==> src/rtl/axis_oled_text_sink_pkg.sv <==
// Shared constants, control codes and state encoding for the OLED text sink.
// The text frame is ROWS x COLS cells of 8-bit ASCII. Column 0 sits in the
// most significant byte of each row bus.
package oled_text_pkg;

  localparam int ROWS   = 4;
  localparam int COLS   = 16;
  localparam int CHAR_W = 8;
  localparam int ROW_W  = COLS * CHAR_W;
  localparam int ROW_AW = $clog2(ROWS);
  localparam int COL_AW = $clog2(COLS);
  localparam int BIT_AW = $clog2(ROW_W);

  localparam logic [CHAR_W-1:0] FILL_CHAR = 8'h20;
  localparam logic [CHAR_W-1:0] BAD_CHAR  = 8'h3F;

  localparam logic [CHAR_W-1:0] CH_BS = 8'h08;
  localparam logic [CHAR_W-1:0] CH_LF = 8'h0A;
  localparam logic [CHAR_W-1:0] CH_FF = 8'h0C;
  localparam logic [CHAR_W-1:0] CH_CR = 8'h0D;

  typedef enum logic [1:0] {
    CLEAR  = 2'd0,
    RUN    = 2'd1,
    COMMIT = 2'd2
  } state_t;

  // Printable ASCII range; space through tilde.
  function automatic logic is_printable(input logic [CHAR_W-1:0] b);
    return (b >= 8'h20) && (b <= 8'h7E);
  endfunction

  // True for the four bytes that steer the cursor instead of writing a cell.
  function automatic logic is_control(input logic [CHAR_W-1:0] b);
    return (b == CH_LF) || (b == CH_CR) || (b == CH_BS) || (b == CH_FF);
  endfunction

endpackage

==> src/rtl/axis_oled_text_sink.sv <==
// AXI4-Stream slave that assembles an ASCII byte stream into a ROWS x COLS
// text frame. Bytes are written into a shadow buffer; the beat carrying TLAST
// moves the FSM to COMMIT, which copies every shadow row to the output rows
// in a single edge so the display never sees a half-written frame.
module axis_oled_text_sink
  import oled_text_pkg::*;
(
  input  logic              clk,
  input  logic              rst,
  input  logic [CHAR_W-1:0] s_axis_tdata,
  input  logic              s_axis_tvalid,
  output logic              s_axis_tready,
  input  logic              s_axis_tlast,
  output logic [ROW_W-1:0]  str1,
  output logic [ROW_W-1:0]  str2,
  output logic [ROW_W-1:0]  str3,
  output logic [ROW_W-1:0]  str4,
  output logic              frame_done,
  output logic              overflow,
  output logic [ROW_AW-1:0] cursor_row,
  output logic [COL_AW-1:0] cursor_col
);

  localparam logic [ROW_AW-1:0] LAST_ROW = ROW_AW'(ROWS - 1);
  localparam logic [COL_AW-1:0] LAST_COL = COL_AW'(COLS - 1);
  localparam logic [ROW_W-1:0]  FILL_ROW = {COLS{FILL_CHAR}};

  state_t              state;
  logic [ROW_AW-1:0]   clr_row;
  logic                full;
  logic                ff_pend;
  logic                tready_r;

  logic [ROW_W-1:0]    shadow [ROWS];
  logic [ROW_W-1:0]    str_r  [ROWS];

  logic                hs;
  logic                put;
  logic                wr;
  logic [CHAR_W-1:0]   ch;
  logic [BIT_AW-1:0]   bit_lo;

  // Beat decode: which byte lands in the cell and where inside the row bus.
  // Column c occupies bits [(COLS-1-c)*8 +: 8]; with COLS a power of two that
  // offset is simply the inverted column index shifted by three.
  always_comb begin
    hs     = s_axis_tvalid && tready_r;
    ch     = is_printable(s_axis_tdata) ? s_axis_tdata : BAD_CHAR;
    put    = hs && !is_control(s_axis_tdata);
    wr     = put && !full;
    bit_lo = {~cursor_col, 3'b000};
  end

  // Control FSM: clear sweep, byte acceptance with cursor tracking, commit.
  always_ff @(posedge clk) begin
    if (rst) begin
      state      <= CLEAR;
      clr_row    <= '0;
      tready_r   <= 1'b0;
      cursor_row <= '0;
      cursor_col <= '0;
      full       <= 1'b0;
      ff_pend    <= 1'b0;
      frame_done <= 1'b0;
      overflow   <= 1'b0;
    end else begin
      frame_done <= 1'b0;
      overflow   <= 1'b0;
      unique case (state)
        CLEAR: begin
          cursor_row <= '0;
          cursor_col <= '0;
          full       <= 1'b0;
          ff_pend    <= 1'b0;
          if (clr_row == LAST_ROW) begin
            clr_row  <= '0;
            state    <= RUN;
            tready_r <= 1'b1;
          end else begin
            clr_row  <= clr_row + 1'b1;
          end
        end

        RUN: begin
          if (hs) begin
            unique case (s_axis_tdata)
              CH_LF: begin
                // Line feed on the last row has nowhere to go: the frame is full.
                if (cursor_row == LAST_ROW) begin
                  full <= 1'b1;
                end else begin
                  cursor_row <= cursor_row + 1'b1;
                  cursor_col <= '0;
                end
              end
              CH_CR: cursor_col <= '0;
              CH_BS: begin
                if (cursor_col != '0) cursor_col <= cursor_col - 1'b1;
              end
              CH_FF: begin
                cursor_row <= '0;
                cursor_col <= '0;
              end
              default: begin
                if (full) begin
                  overflow <= 1'b1;
                end else if (cursor_col == LAST_COL) begin
                  // Writing the very last cell leaves the cursor parked on it.
                  if (cursor_row == LAST_ROW) begin
                    full <= 1'b1;
                  end else begin
                    cursor_row <= cursor_row + 1'b1;
                    cursor_col <= '0;
                  end
                end else begin
                  cursor_col <= cursor_col + 1'b1;
                end
              end
            endcase

            // TLAST wins over form feed; a form feed on the last beat is
            // remembered so the commit publishes a blank frame.
            if (s_axis_tlast) begin
              state    <= COMMIT;
              tready_r <= 1'b0;
              ff_pend  <= (s_axis_tdata == CH_FF);
            end else if (s_axis_tdata == CH_FF) begin
              state    <= CLEAR;
              tready_r <= 1'b0;
            end
          end
        end

        COMMIT: begin
          frame_done <= 1'b1;
          state      <= CLEAR;
        end

        default: begin
          state    <= CLEAR;
          clr_row  <= '0;
          tready_r <= 1'b0;
        end
      endcase
    end
  end

  // Shadow buffer: one row blanked per CLEAR cycle, single-cell writes in RUN.
  always_ff @(posedge clk) begin
    if (rst) begin
      for (int r = 0; r < ROWS; r++) shadow[r] <= FILL_ROW;
    end else if (state == CLEAR) begin
      shadow[clr_row] <= FILL_ROW;
    end else if (wr) begin
      shadow[cursor_row][bit_lo +: CHAR_W] <= ch;
    end
  end

  // Output rows: updated only on the COMMIT edge, all rows together.
  always_ff @(posedge clk) begin
    if (rst) begin
      for (int r = 0; r < ROWS; r++) str_r[r] <= FILL_ROW;
    end else if (state == COMMIT) begin
      for (int r = 0; r < ROWS; r++) str_r[r] <= ff_pend ? FILL_ROW : shadow[r];
    end
  end

  assign s_axis_tready = tready_r;
  assign str1          = str_r[0];
  assign str2          = str_r[1];
  assign str3          = str_r[2];
  assign str4          = str_r[3];

endmodule

==> config.mk <==
export PLATFORM = ihp-sg13g2
export DESIGN_NAME = axis_oled_text_sink
export DESIGN_NICKNAME = d
export VERILOG_FILES = /design/src/rtl/axis_oled_text_sink_pkg.sv /design/src/rtl/axis_oled_text_sink.sv
export SDC_FILE = /design/constraint.sdc
export NUM_CORES = 1
export LEC_CHECK = 0
export CAP_MARGIN = 5
export CORE_MARGIN = 18
export CORE_UTILIZATION = 65
export CTS_CLUSTER_DIAMETER = 200
export DETAILED_ROUTE_END_ITERATION = 6
export DONT_BUFFER_PORTS = 1
export GPL_TIMING_DRIVEN = 1
export PLACE_DENSITY = 0.9
export SYNTH_ARGS = -nofsm -noshare
export SYNTH_HDL_FRONTEND = slang
export SYNTH_SLANG_ARGS = --single-unit
export TNS_END_PERCENT = 10
==> constraint.sdc <==
create_clock -name clk -period 4.3 [get_ports clk]
set_input_delay 0.43 -clock clk [delete_from_list [all_inputs] [get_ports clk]]
set_output_delay 0.43 -clock clk [all_outputs]
set_load 0.02 [all_outputs]
Word-level counts from Yosys, hierarchy flattened
Memory sizes are Yosys's and may differ from the RTL's.
Index checks and enable logic that the tools add are counted.

storage, ports and cells
  bits in writable memories = 1,024
  memories kept = 2
  output and inout bits = 521
  logic and storage cells = 136
  bits in latches = 0
  bits in registers = 15
  memory bits (read-only) = 0
  input bits = 12

memory list
  name    words  bits a word  rd ports  clocked after Yosys merged registers in  wr ports  line                       text
  shadow  4      128          4         0                                        4         axis_oled_text_sink.sv:34  logic [ROW_W-1:0] shadow [ROWS];
  str_r   4      128          4         0                                        4         axis_oled_text_sink.sv:35  logic [ROW_W-1:0] str_r [ROWS];

cells by class
  multiplexer cells = 63
  divide/modulo/power cells = 0
  reduce and logical (&&, ||, !) cells = 25
  $add $sub $neg = 5
  shifts and indexed selects = 2
  magnitude comparators = 2
  equal/unequal tests = 20
  bitwise gates (word level) = 8
  multipliers = 0

operator list
  cell                                                    number
  2-to-1 mux 128 bit                                      12
  OR reduction 128 bit                                    2
  variable shift 8 x 9 -> 128 bit (first input constant)  1
  indexed part select 8 x 9 -> 128 bit                    1
  equality test 8 x 4 -> 1 bit (second input constant)    4
  2-to-1 mux 1 bit                                        24
  2-to-1 mux 2 bit                                        11
  2-to-1 mux 4 bit                                        5
  one-hot mux 2 bit (2 select lines)                      3
  one-hot mux 4 bit (3 select lines)                      1
  AND reduction 4 bit                                     3
  != test 2 bit (second input constant)                   5
  != test 3 bit (second input constant)                   3
  negation 7 -> 9 bit                                     1
  >= comparator 8 x 6 -> 1 bit (second input constant)    1
  <= comparator 8 x 7 -> 1 bit (second input constant)    1
  2-to-1 mux 8 bit                                        1
  != test 4 bit (second input constant)                   2
  one-hot mux 4 bit (2 select lines)                      1
  OR reduction 7 bit                                      1
  equality test 2 bit (second input constant)             3
  one-hot mux 1 bit (2 select lines)                      3
  one-hot mux 2 bit (3 select lines)                      1
  AND reduction 3 bit                                     2
  other kinds (19)                                        33

Longest topological paths before layout
Gate-level depths: netlist of the first run.

  word-level depth = 13
  mapped depth = 13
  depth with buffers taken out = 6

Worst setup path after synthesis of the first run
OpenSTA, ideal clock, no wires.

  kind = input -> register
  start = input port s_axis_tdata[5]
  end = memory shadow[3][118] (netlist bit)
  library setup time = 122 ps
  cell stages on the path = 11
  buffers on the path = 5
  required time = 4,178 ps
  arrival = 1,558 ps
  setup slack = 2,620 ps
  cells stage by stage = buf_4 nor3_2 and4_1 buf_2 nor2_1 buf_2 a21o_1 buf_8 buf_8 nor2_1 mux2_1

RTL lines
  item         line                       text
  from (decl)  axis_oled_text_sink.sv:10  input logic [CHAR_W-1:0] s_axis_tdata,
  to (decl)    axis_oled_text_sink.sv:34

==> results of run 1 <==
-- power by group --
part,internal (mW),switching (mW),total [mW]
Combinational,0.123,0.539,0.663
Sequential,11.3,0.00971,11.3
Clock,5.99,2.79,8.77
Total,17.4,3.33,20.8
-- metal layers --
layer,wire length (um),track usage,share of wire,vias up
Metal5,1470,0.00340,0.0081,-
Metal4,19100,0.0267,0.10,96
Metal3,74100,0.252,0.41,2224
Metal2,87400,0.428,0.48,15200
Metal1,-,-,-,14200
-- logic make-up after synthesis --
| logic type | share of synthesized area |
|---|---|
| flip-flops | 0.639 |
| AO/OA/AOI/OAI | 0.174 |
| AND/OR/NAND/NOR | 0.0766 |
| other | 0.000208 |
| XOR/XNOR | 0.000624 |
| buffers and inverters | 0.105 |
| multiplexers | 0.00520 |
-- stage by stage --
step | instances | worst slack [ns] | power [mW] | hold WS [ns] | instance area [um^2]
6_report | 4746 | 1.34 | 20.8 | 0.125 | 83000
5_1_grt | 4746 | 1.20 | 21.1 | 0.107 | 83000
4_1_cts | 4746 | 1.45 | 20.7 | 0.100 | 83000
3_5_place_dp | 4568 | 1.50 | 12.0 | 0.283 | 75000
3_3_place_gp | 4568 | 1.52 | 12.0 | 0.272 | 75000
2_1_floorplan | 4665 | 2.62 | 11.9 | 0.263 | 76900
-- flip-flops by register name, summed over array words and instances (netlist names) --
name,cells
shadow,448
str_r,448
cursor_col,4
clr_row,2
cursor_row,2
state,2
ff_pend,1
frame_done,1
full,1
overflow,1
s_axis_tready,1
-- critical path, delay by kind of cell (launching register included) --
kind                   cells  cell delay [ns]
AO/OA/AOI/OAI              2             0.23
buffers and inverters      3             0.54
flip-flops                 1             0.33
AND/OR/NAND/NOR            4             1.71
-- layout make-up --
cell class	count	area (um^2)
multi-input cells	1812	17900
clock buffers	177	8030
repair buffers	338	2460
flip-flops and latches	911	44600
clock inverters	1	5.44
inverters	532	2900
tie cells	975	7080
fillers	3631	23400
-- placed cells by master (no fill, tap or decap), types with 8 or more instances in the layout --
master	netlist	routed
nand4_1	16	16
nor3_1	59	59
nand2_2	10	10
tielo	1	64
buf_1	158	334
tiehi	1	911
inv_1	531	532
dfrbpq_1	911	911
mux2_1	20	20
nor2_1	156	156
a21oi_1	37	37
or2_1	39	39
nand2_1	127	127
a21oi_2	12	12
a21o_1	118	118
nor4_2	8	8
a22oi_1	476	476
nor4_1	13	13
a221oi_1	18	18
buf_16	0	177
nor2b_1	13	13
nand2b_1	86	86
o21ai_1	516	516
nand3_1	39	39
and2_1	16	16
-- how the worst max path moves through the flow --
stage	cells after the start	slack (ns)	from	endpoint
4_1_cts	10	1.45	state[1]	str_r[0][96]
3_5_place_dp	9	1.50	s_axis_tdata[5]	shadow[1][30]
3_3_place_gp	10	1.52	state[1]	str_r[2][89]
6_report	9	1.34	s_axis_tready	shadow[1][48]
2_1_floorplan	11	2.62	s_axis_tdata[5]	shadow[3][118]
5_1_grt	9	1.20	s_axis_tready	shadow[1][51]
==> run_results.csv, run 1 <==
group,metric,value,unit
status,status,"finished with violations",
status,violations,"max-fanout violations",
die,dieArea,132000,um^2
grt,antenna_found_initial,0,
power_and_ir_drop,leakage,2130,nW
power_and_ir_drop,p_per_area,250,nW/um^2
die,rows,86,
die,die_h,364,um
yosys,postSynthCellCount,3692,
yosys,yosysMostFrequentCell,"dfrbpq_1",
place,port_buffers,0,
hold_path,holdCritPathClass,"primary input to flip-flop",
setup_path,cpPeakStageDelay,0.64,ns
yosys,yosysTopAreaCell,"dfrbpq_1",
clock_tree,cts_tree,"done",
yosys,synth-seq-cells,911,
die,boundaryPins,533,
hold_path,hold_start,"rst",
detailed_routing,num_vias,31700,
setup_path,reg2reg_slack,1.34,ns
clock_tree,ctsHoldBuffers,0,
finish,syn2layout_area_growth,18.8,%
clock_tree,clockBufferDepth,4,
setup_path,crit_top_cell,"buf_1",
sta,finalSetupViolCount,0,
finish,final_core_util,0.780,
setup_path,path_cells,"nand3b_1 -> nand3b_1 -> nor3_1 -> nor2_1 -> buf_1 -> buf_1 -> buf_1 -> o21ai_1 -> o21ai_1",
place,gp_congestion,0.583,
run,max_cap_violations,0,
sta,fin_setup_tns,0,ns
setup_path,cp.required,4.55,ns
yosys,synthFlopType,"dfrbpq_1",
detailed_routing,vias_per_cell,6.69,
sta,worst_pin_slew,1.20,ns
sta,rsz0062_at_grt,"no",
clock_tree,cts_root_buf,"buf_16",
detailed_routing,drt-pass1-iter-count,6,
setup_path,cp_slowest_cell,"nor3_1",
grt,grt_start_max_net_pins,54,
setup_path,reg2reg_from,"s_axis_tready",
setup_path,rr_worst_depth,9,
clock_tree,clk_pin_slew,0.02,ns
setup_path,r2r-end,"shadow[1][48]",
place,dpl.hpwl,129,mm
clock_tree,htree_levels,5,
grt,grt_use_total,0.173,
sta,fanout_violations,1,
sta,final-hold-violation-count,0,
sta,post-route-min-period,2.96,ns
sta,max_freq,338,MHz
finish,layout-drive-gt1-share,0.0472,
setup_path,arrival,3.21,ns
grt,grt_overflow,0,
die,fp.coreArea,106000,um^2
yosys,synth_seq_area_share,0.639,
detailed_routing,ant_nets,0,
yosys,synth_area_leaders,"dfrbpq_1 64%, a22oi_1 7.4%, o21ai_1 6.7%",
clock_tree,clkLatencyLatePin,0.40,ns
die,initial_utilization,0.656,
die,n_tap_cell,0,
yosys,netlist_area,69800,um^2
die,fp.dieW,364,um
sta,finalCritPeriodShare,0.689,
detailed_routing,drcViolationCount,0,
detailed_routing,routed_wl,182,mm
grt,grt_pass1_vias,30100,
grt,grt_pass1_wl,258,mm
detailed_routing,drt_iter0_drc,3187,
power_and_ir_drop,max-vdd-ir-drop,15.9,mV
yosys,ys_warn_count,1,
clock_tree,numCtsBuffers,163,
yosys,ys_types,37,
yosys,synth_area_per_cell,18.9,um^2
sta,drv_slew,0,
setup_path,crit_fanout,8,
sta,finClkSkew,0.0109,ns
clock_tree,cts.sinks,911,
sta,relSlewSlack,0.520,
clock_tree,postCtsSetupBuffers,0,
finish,antenna_cells,0,
clock_tree,cts_resized,0,
finish,final_net_count,4745,
yosys,yosysTopAreaCellShare,0.639,
yosys,synth_common_cells,"911 x dfrbpq_1, 531 x inv_1, 516 x o21ai_1",
setup_path,startpoint_type,"flip-flop",
hold_path,hold_path_depth,1,
setup_path,worst-setup-path-type,"flip-flop to flip-flop",
hold_path,min_to,"ff_pend",
detailed_routing,wl_per_cell,38.3,um
setup_path,end_kind,"flip-flop",
(Power assumes the default switching activity.)
==> inputs of run 2 (changes only) <==
Settings changed: CORE_UTILIZATION 65 to 60, PLACE_DENSITY 0.9 to 0.84.
Clock period 4.3 ns to 3 ns, I/O delays scaled along.
==> run_results.csv, run 2 (synthesized netlist as in run 1, its figures left out) <==
group,metric,value,unit
status,status,"finished with violations",
status,violations,"negative hold slack, max-fanout violations",
clock_tree,clkLatencyLatePin,0.40,ns
sta,rsz0062_at_grt,"no",
sta,finalCritPeriodShare,0.871,
detailed_routing,wl_metal4,14.5,mm
clock_tree,numCtsBuffers,163,
die,n_tap_cell,0,
place,gp_congestion,0.570,
power_and_ir_drop,p_total,29.7,mW
finish,final_cells,4781,
setup_path,arrival,2.86,ns
grt,antenna_found_initial,0,
sta,finClkSkew,0.00895,ns
grt,grt_pass1_wl,247,mm
sta,fin_setup_tns,0,ns
finish,final_core_util,0.719,
hold_path,min_to,"cursor_col[2]",
clock_tree,cts_resized,0,
detailed_routing,wl_metal3,73.1,mm
setup_path,rr_worst_depth,6,
clock_tree,clk_pin_slew,0.02,ns
grt,grt_use_total,0.153,
setup_path,r2r-end,"shadow[1][36]",
clock_tree,cts_tree,"done",
finish,ff_latch_area,44600,um^2
detailed_routing,drt-pass1-iter-count,6,
die,dieArea,142000,um^2
setup_path,crit_fanout,8,
finish,multi_input_area,17900,um^2
sta,final-hold-violation-count,8,
finish,syn2layout_area_growth,19.4,%
die,boundaryPins,533,
detailed_routing,routed_wl,173,mm
finish,final_net_count,4776,
clock_tree,cts_root_buf,"buf_16",
place,dp.cells,4596,
die,initial_utilization,0.602,
setup_path,reg2reg_slack,0.39,ns
clock_tree,cts.sinks,911,
sta,finalSetupViolCount,0,
setup_path,end_kind,"flip-flop",
power_and_ir_drop,max-vdd-ir-drop,33.1,mV
run,max_cap_violations,0,
sta,fanout_violations,1,
sta,max_freq,383,MHz
grt,grt_start_max_net_pins,54,
grt,grt_pass1_vias,29400,
die,die_h,377,um
die,rows,90,
die,fp.dieW,377,um
setup_path,reg2reg_from,"s_axis_tready",
sta,relSlewSlack,0.648,
sta,post-route-min-period,2.61,ns
detailed_routing,drt_iter0_drc,2781,
finish,mostFrequentLayoutCells,"911 x dfrbpq_1, 911 x tiehi, 532 x inv_1, 516 x o21ai_1, 476 x a22oi_1",
finish,fill_cells,4672,
power_and_ir_drop,leakage,2640,nW
clock_tree,ctsHoldBuffers,2,
clock_tree,htree_levels,5,
sta,drv_slew,0,
place,place_area,75300,um^2
finish,final_area,83400,um^2
detailed_routing,drcViolationCount,0,
detailed_routing,ant_nets,0,
detailed_routing,vias_per_cell,6.42,
sta,setup_slack,0.386,ns
grt,grt_overflow,0,
setup_path,cp.required,3.25,ns
hold_path,hold_path_depth,1,
place,pre_cts_slack,0.402,ns
die,fp.coreArea,116000,um^2
clock_tree,clockBufferDepth,4,
finish,top_regs,"shadow x448, str_r x448, cursor_col x4",
power_and_ir_drop,p_per_area,356,nW/um^2
hold_path,hold_start,"rst",
detailed_routing,highest_layer,"Metal5",
hold_path,holdCritPathClass,"primary input to flip-flop",
sta,fin_hold_ws,-0.0102,ns
clock_tree,postCtsSetupBuffers,0,
place,dpl.hpwl,130,mm
detailed_routing,num_vias,30700,
finish,layout-drive-gt1-share,0.0511,
sta,worst_pin_slew,0.882,ns
place,port_buffers,0,
detailed_routing,wl_per_cell,36.1,um
detailed_routing,wl_metal2,84.3,mm
setup_path,startpoint_type,"flip-flop",
setup_path,worst-setup-path-type,"flip-flop to flip-flop",
[run 2: cell types whose count changed in the layout (fill, tap and decap cells not counted)]
cell / delta
buf_4: +2
buf_2: +13
antennanp: +4
buf_1: +8
buf_8: +5
dlygate4sd3_1: +3
[run 2: worst max path at each step]
stage	start	endpoint	slack, ns	cells after the start
after floorplan	s_axis_tdata[5]	shadow[3][118]	1.45	11
after global routing	s_axis_tready	shadow[0][108]	0.29	9
final	s_axis_tready	shadow[1][36]	0.39	6
after CTS	s_axis_tready	shadow[1][36]	0.49	6
after global placement	s_axis_tdata[5]	shadow[2][102]	0.44	8
after detailed placement	s_axis_tdata[5]	shadow[2][102]	0.40	8
[run 2: area by class of cell]
class	count	share of cell area
diodes	4	0.000261
clock buffers	177	0.0963
tie cells	975	0.0849
clock inverters	1	0.0000653
flip-flops and latches	911	0.535
repair buffers	369	0.0340
inverters	532	0.0348
multi-input cells	1812	0.215
[run 2: power breakdown]
group	switching [mW]	total, mW	internal, mW
clock	3.93	12.5	8.58
combinational	0.755	0.945	0.189
sequential	0.0120	16.3	16.2
[run 2: layer usage]
metal,GRT usage,vias up
Metal5,0.000572,-
Metal4,0.0149,77
Metal3,0.233,1735
Metal2,0.379,14600
Metal1,-,14300
[run 2: worst max-delay path, stage by stage, from the launching register on]
cell and delay (ns):
dfrbpq_1 0.34, nand3b_1 0.39, nor3_2 0.23, nand3b_1 0.53, a221oi_1 0.73, nand2b_1 0.20
o21ai_1 0.05
==> inputs of run 3 (changes only) <==
Settings changed: GPL_TIMING_DRIVEN 1 to 0, REMOVE_ABC_BUFFERS set to 1.
==> run_results.csv, run 3 (synthesized netlist as in run 1, its figures left out) <==
group,metric,value,unit
status,status,"finished with violations",
status,violations,"negative hold slack, max-fanout violations",
power_and_ir_drop,pwr-share-comb,0.034,
die,n_tap_cell,0,
clock_tree,clkLatencyLatePin,0.41,ns
finish,antenna_cells,0,
die,initial_utilization,0.602,
grt,grt_overflow,0,
sta,relSlewSlack,0.600,
sta,post-route-min-period,2.90,ns
finish,syn2layout_area_growth,19.4,%
clock_tree,cts_root_buf,"buf_16",
die,fp.coreArea,116000,um^2
hold_path,holdCritPathClass,"primary input to flip-flop",
die,rows,90,
finish,mostFrequentLayoutCell,"tiehi",
finish,layout-drive-gt1-share,0.0486,
grt,grt.busiest_layer,"Metal2",
detailed_routing,drt-pass1-iter-count,5,
setup_path,startpoint_type,"flip-flop",
finish,fill_cells,4652,
sta,finalCritPeriodShare,0.968,
grt,antenna_found_initial,0,
setup_path,crit_top_cell,"buf_1",
setup_path,end_kind,"flip-flop",
grt,grt_pass1_wl,255,mm
power_and_ir_drop,leakage,2640,nW
finish,final_net_count,4793,
setup_path,cp_slowest_cell,"xnor2_1",
die,die_h,377,um
place,place_area,75200,um^2
setup_path,cp.required,3.28,ns
sta,drv_slew,0,
sta,finClkSkew,0.0194,ns
sta,worst_pin_slew,1.00,ns
sta,fanout_violations,1,
grt,use_metal3,0.249,
power_and_ir_drop,pwr-share-clk,0.420,
clock_tree,numCtsBuffers,163,
place,gp_congestion,0.551,
finish,mostFrequentLayoutCells,"911 x tiehi, 910 x dfrbpq_1, 532 x inv_1, 516 x o21ai_1, 476 x a22oi_1",
place,port_buffers,0,
place,dpl.hpwl,132,mm
power_and_ir_drop,max-vdd-ir-drop,6.69,mV
detailed_routing,vias_per_cell,6.41,
power_and_ir_drop,swShare,0.160,
detailed_routing,wl_per_cell,37.3,um
die,fp.dieW,377,um
grt,use_metal4,0.0166,
grt,grt_util_metal2,0.381,
power_and_ir_drop,p_per_area,357,nW/um^2
detailed_routing,drt_iter0_drc,2686,
sta,rsz0062_at_grt,"yes",
sta,final-hold-violation-count,7,
clock_tree,cts_tree,"done",
sta,max_freq,344,MHz
clock_tree,clk_pin_slew,0.03,ns
setup_path,path_cells,"buf_2 -> buf_1 -> nand3_1 -> xnor2_1 -> nand4_1 -> and2_1 -> buf_1 -> buf_1 -> buf_1 -> o21ai_1 -> o21ai_1",
power_and_ir_drop,p_int,25.0,mW
setup_path,arrival,3.19,ns
grt,grt_pass1_vias,30000,
detailed_routing,drcViolationCount,0,
grt,grt_start_max_net_pins,53,
clock_tree,htree_levels,5,
finish,top_regs,"shadow x448, str_r x448, cursor_col x4",
die,boundaryPins,533,
detailed_routing,routed_wl,179,mm
clock_tree,cts.sinks,911,
grt,grt_use_total,0.159,
power_and_ir_drop,p_sw,4.77,mW
run,max_cap_violations,0,
detailed_routing,num_vias,30700,
clock_tree,clockBufferDepth,4,
setup_path,cpPeakStageDelay,0.41,ns
setup_path,crit_fanout,8,
power_and_ir_drop,seqPwrFrac,0.546,
setup_path,worst-setup-path-type,"flip-flop to flip-flop",
finish,final_core_util,0.719,
sta,finalSetupViolCount,0,
detailed_routing,ant_nets,0,
die,dieArea,142000,um^2
sta,fin_hold_ws,-0.0137,ns
finish,final_area,83400,um^2
run 3: cell types whose count changed in the layout (fill, tap and decap cells not counted), sizes merged:
cell and change:
dlygate4sd3 +1, antennanp -4, buf +16
run 3: timing repair:
item / CTS / global route
hold endpoints to repair: 4 / 0
resized for setup: 0 / 12
pin swaps: 0 / 1
hold buffers: 4 / 0
setup buffers: 3 / 0
setup endpoints to repair: 100 / 38
run 3: stage by stage:
stage / power (mW) / TNS, ns / worst slack (ns) / cells / hold WS [ns]
6_report: 29.8 / 0 / 0.0962 / 4794 / -0.0137
3_5_place_dp: 17.3 / -17.42 / -0.469 / 4609 / 0.279
2_1_floorplan: 16.9 / -7067.78 / -15.78 / 4230 / 0.263
4_1_cts: 29.7 / 0 / 0.0279 / 4794 / 0.00122
5_1_grt: 30.3 / -0.0174 / -0.0114 / 4794 / 0.00639
3_3_place_gp: 17.2 / - / -28.06 / 4230 / 0.271
run 3: path summary, 6_finish.rpt:
kind,start,end,cells after the start,slack [ns]
min,rst,cursor_col[2],1,-0.01
max reg2reg,cursor_col[1],shadow[3][92],11,0.1
max,cursor_col[1],shadow[3][92],11,0.1
min reg2reg,shadow[2][37],str_r[2][37],2,0.29
run 3: critical path: cells and delay by family, from the launching register on:
kind | cells | cell delay [ns]
compound gates | 2 | 0.25
xor+xnor | 1 | 0.41
buf+inv | 5 | 0.98
flops | 1 | 0.32
simple gates | 3 | 0.80
run 3: cell type report:
cell class	instances	area, um^2	share of cell area
Clock inverter	1	5.44	0.0000653
Sequential cell	911	44600	0.535
Multi-Input combinational cell	1812	17900	0.215
Clock buffer	177	8030	0.0963
Inverter	532	2900	0.0347
Tie cell	975	7080	0.0849
Timing Repair Buffer	386	2860	0.0342
run 3: power groups by stage:
| stage | Sequential [mW] | Combinational, mW | Clock, mW |
|---|---|---|---|
| 4_1_cts | 16.3 | 0.949 | 12.5 |
| 5_1_grt | 16.3 | 1.09 | 12.9 |
| 2_1_floorplan | 16.4 | 0.508 | 0 |
| 3_5_place_dp | 16.4 | 0.937 | 0 |
| 3_3_place_gp | 16.4 | 0.788 | 0 |
| 6_report | 16.3 | 1.00 | 12.5 |
run 3: routing by layer:
layer	vias to the layer above	share of wire	wire [um]
Metal1	14300	-	-
Metal2	14700	0.48	85700
Metal3	1661	0.44	78300
Metal4	46	0.080	14400
Metal5	-	0.0035	622
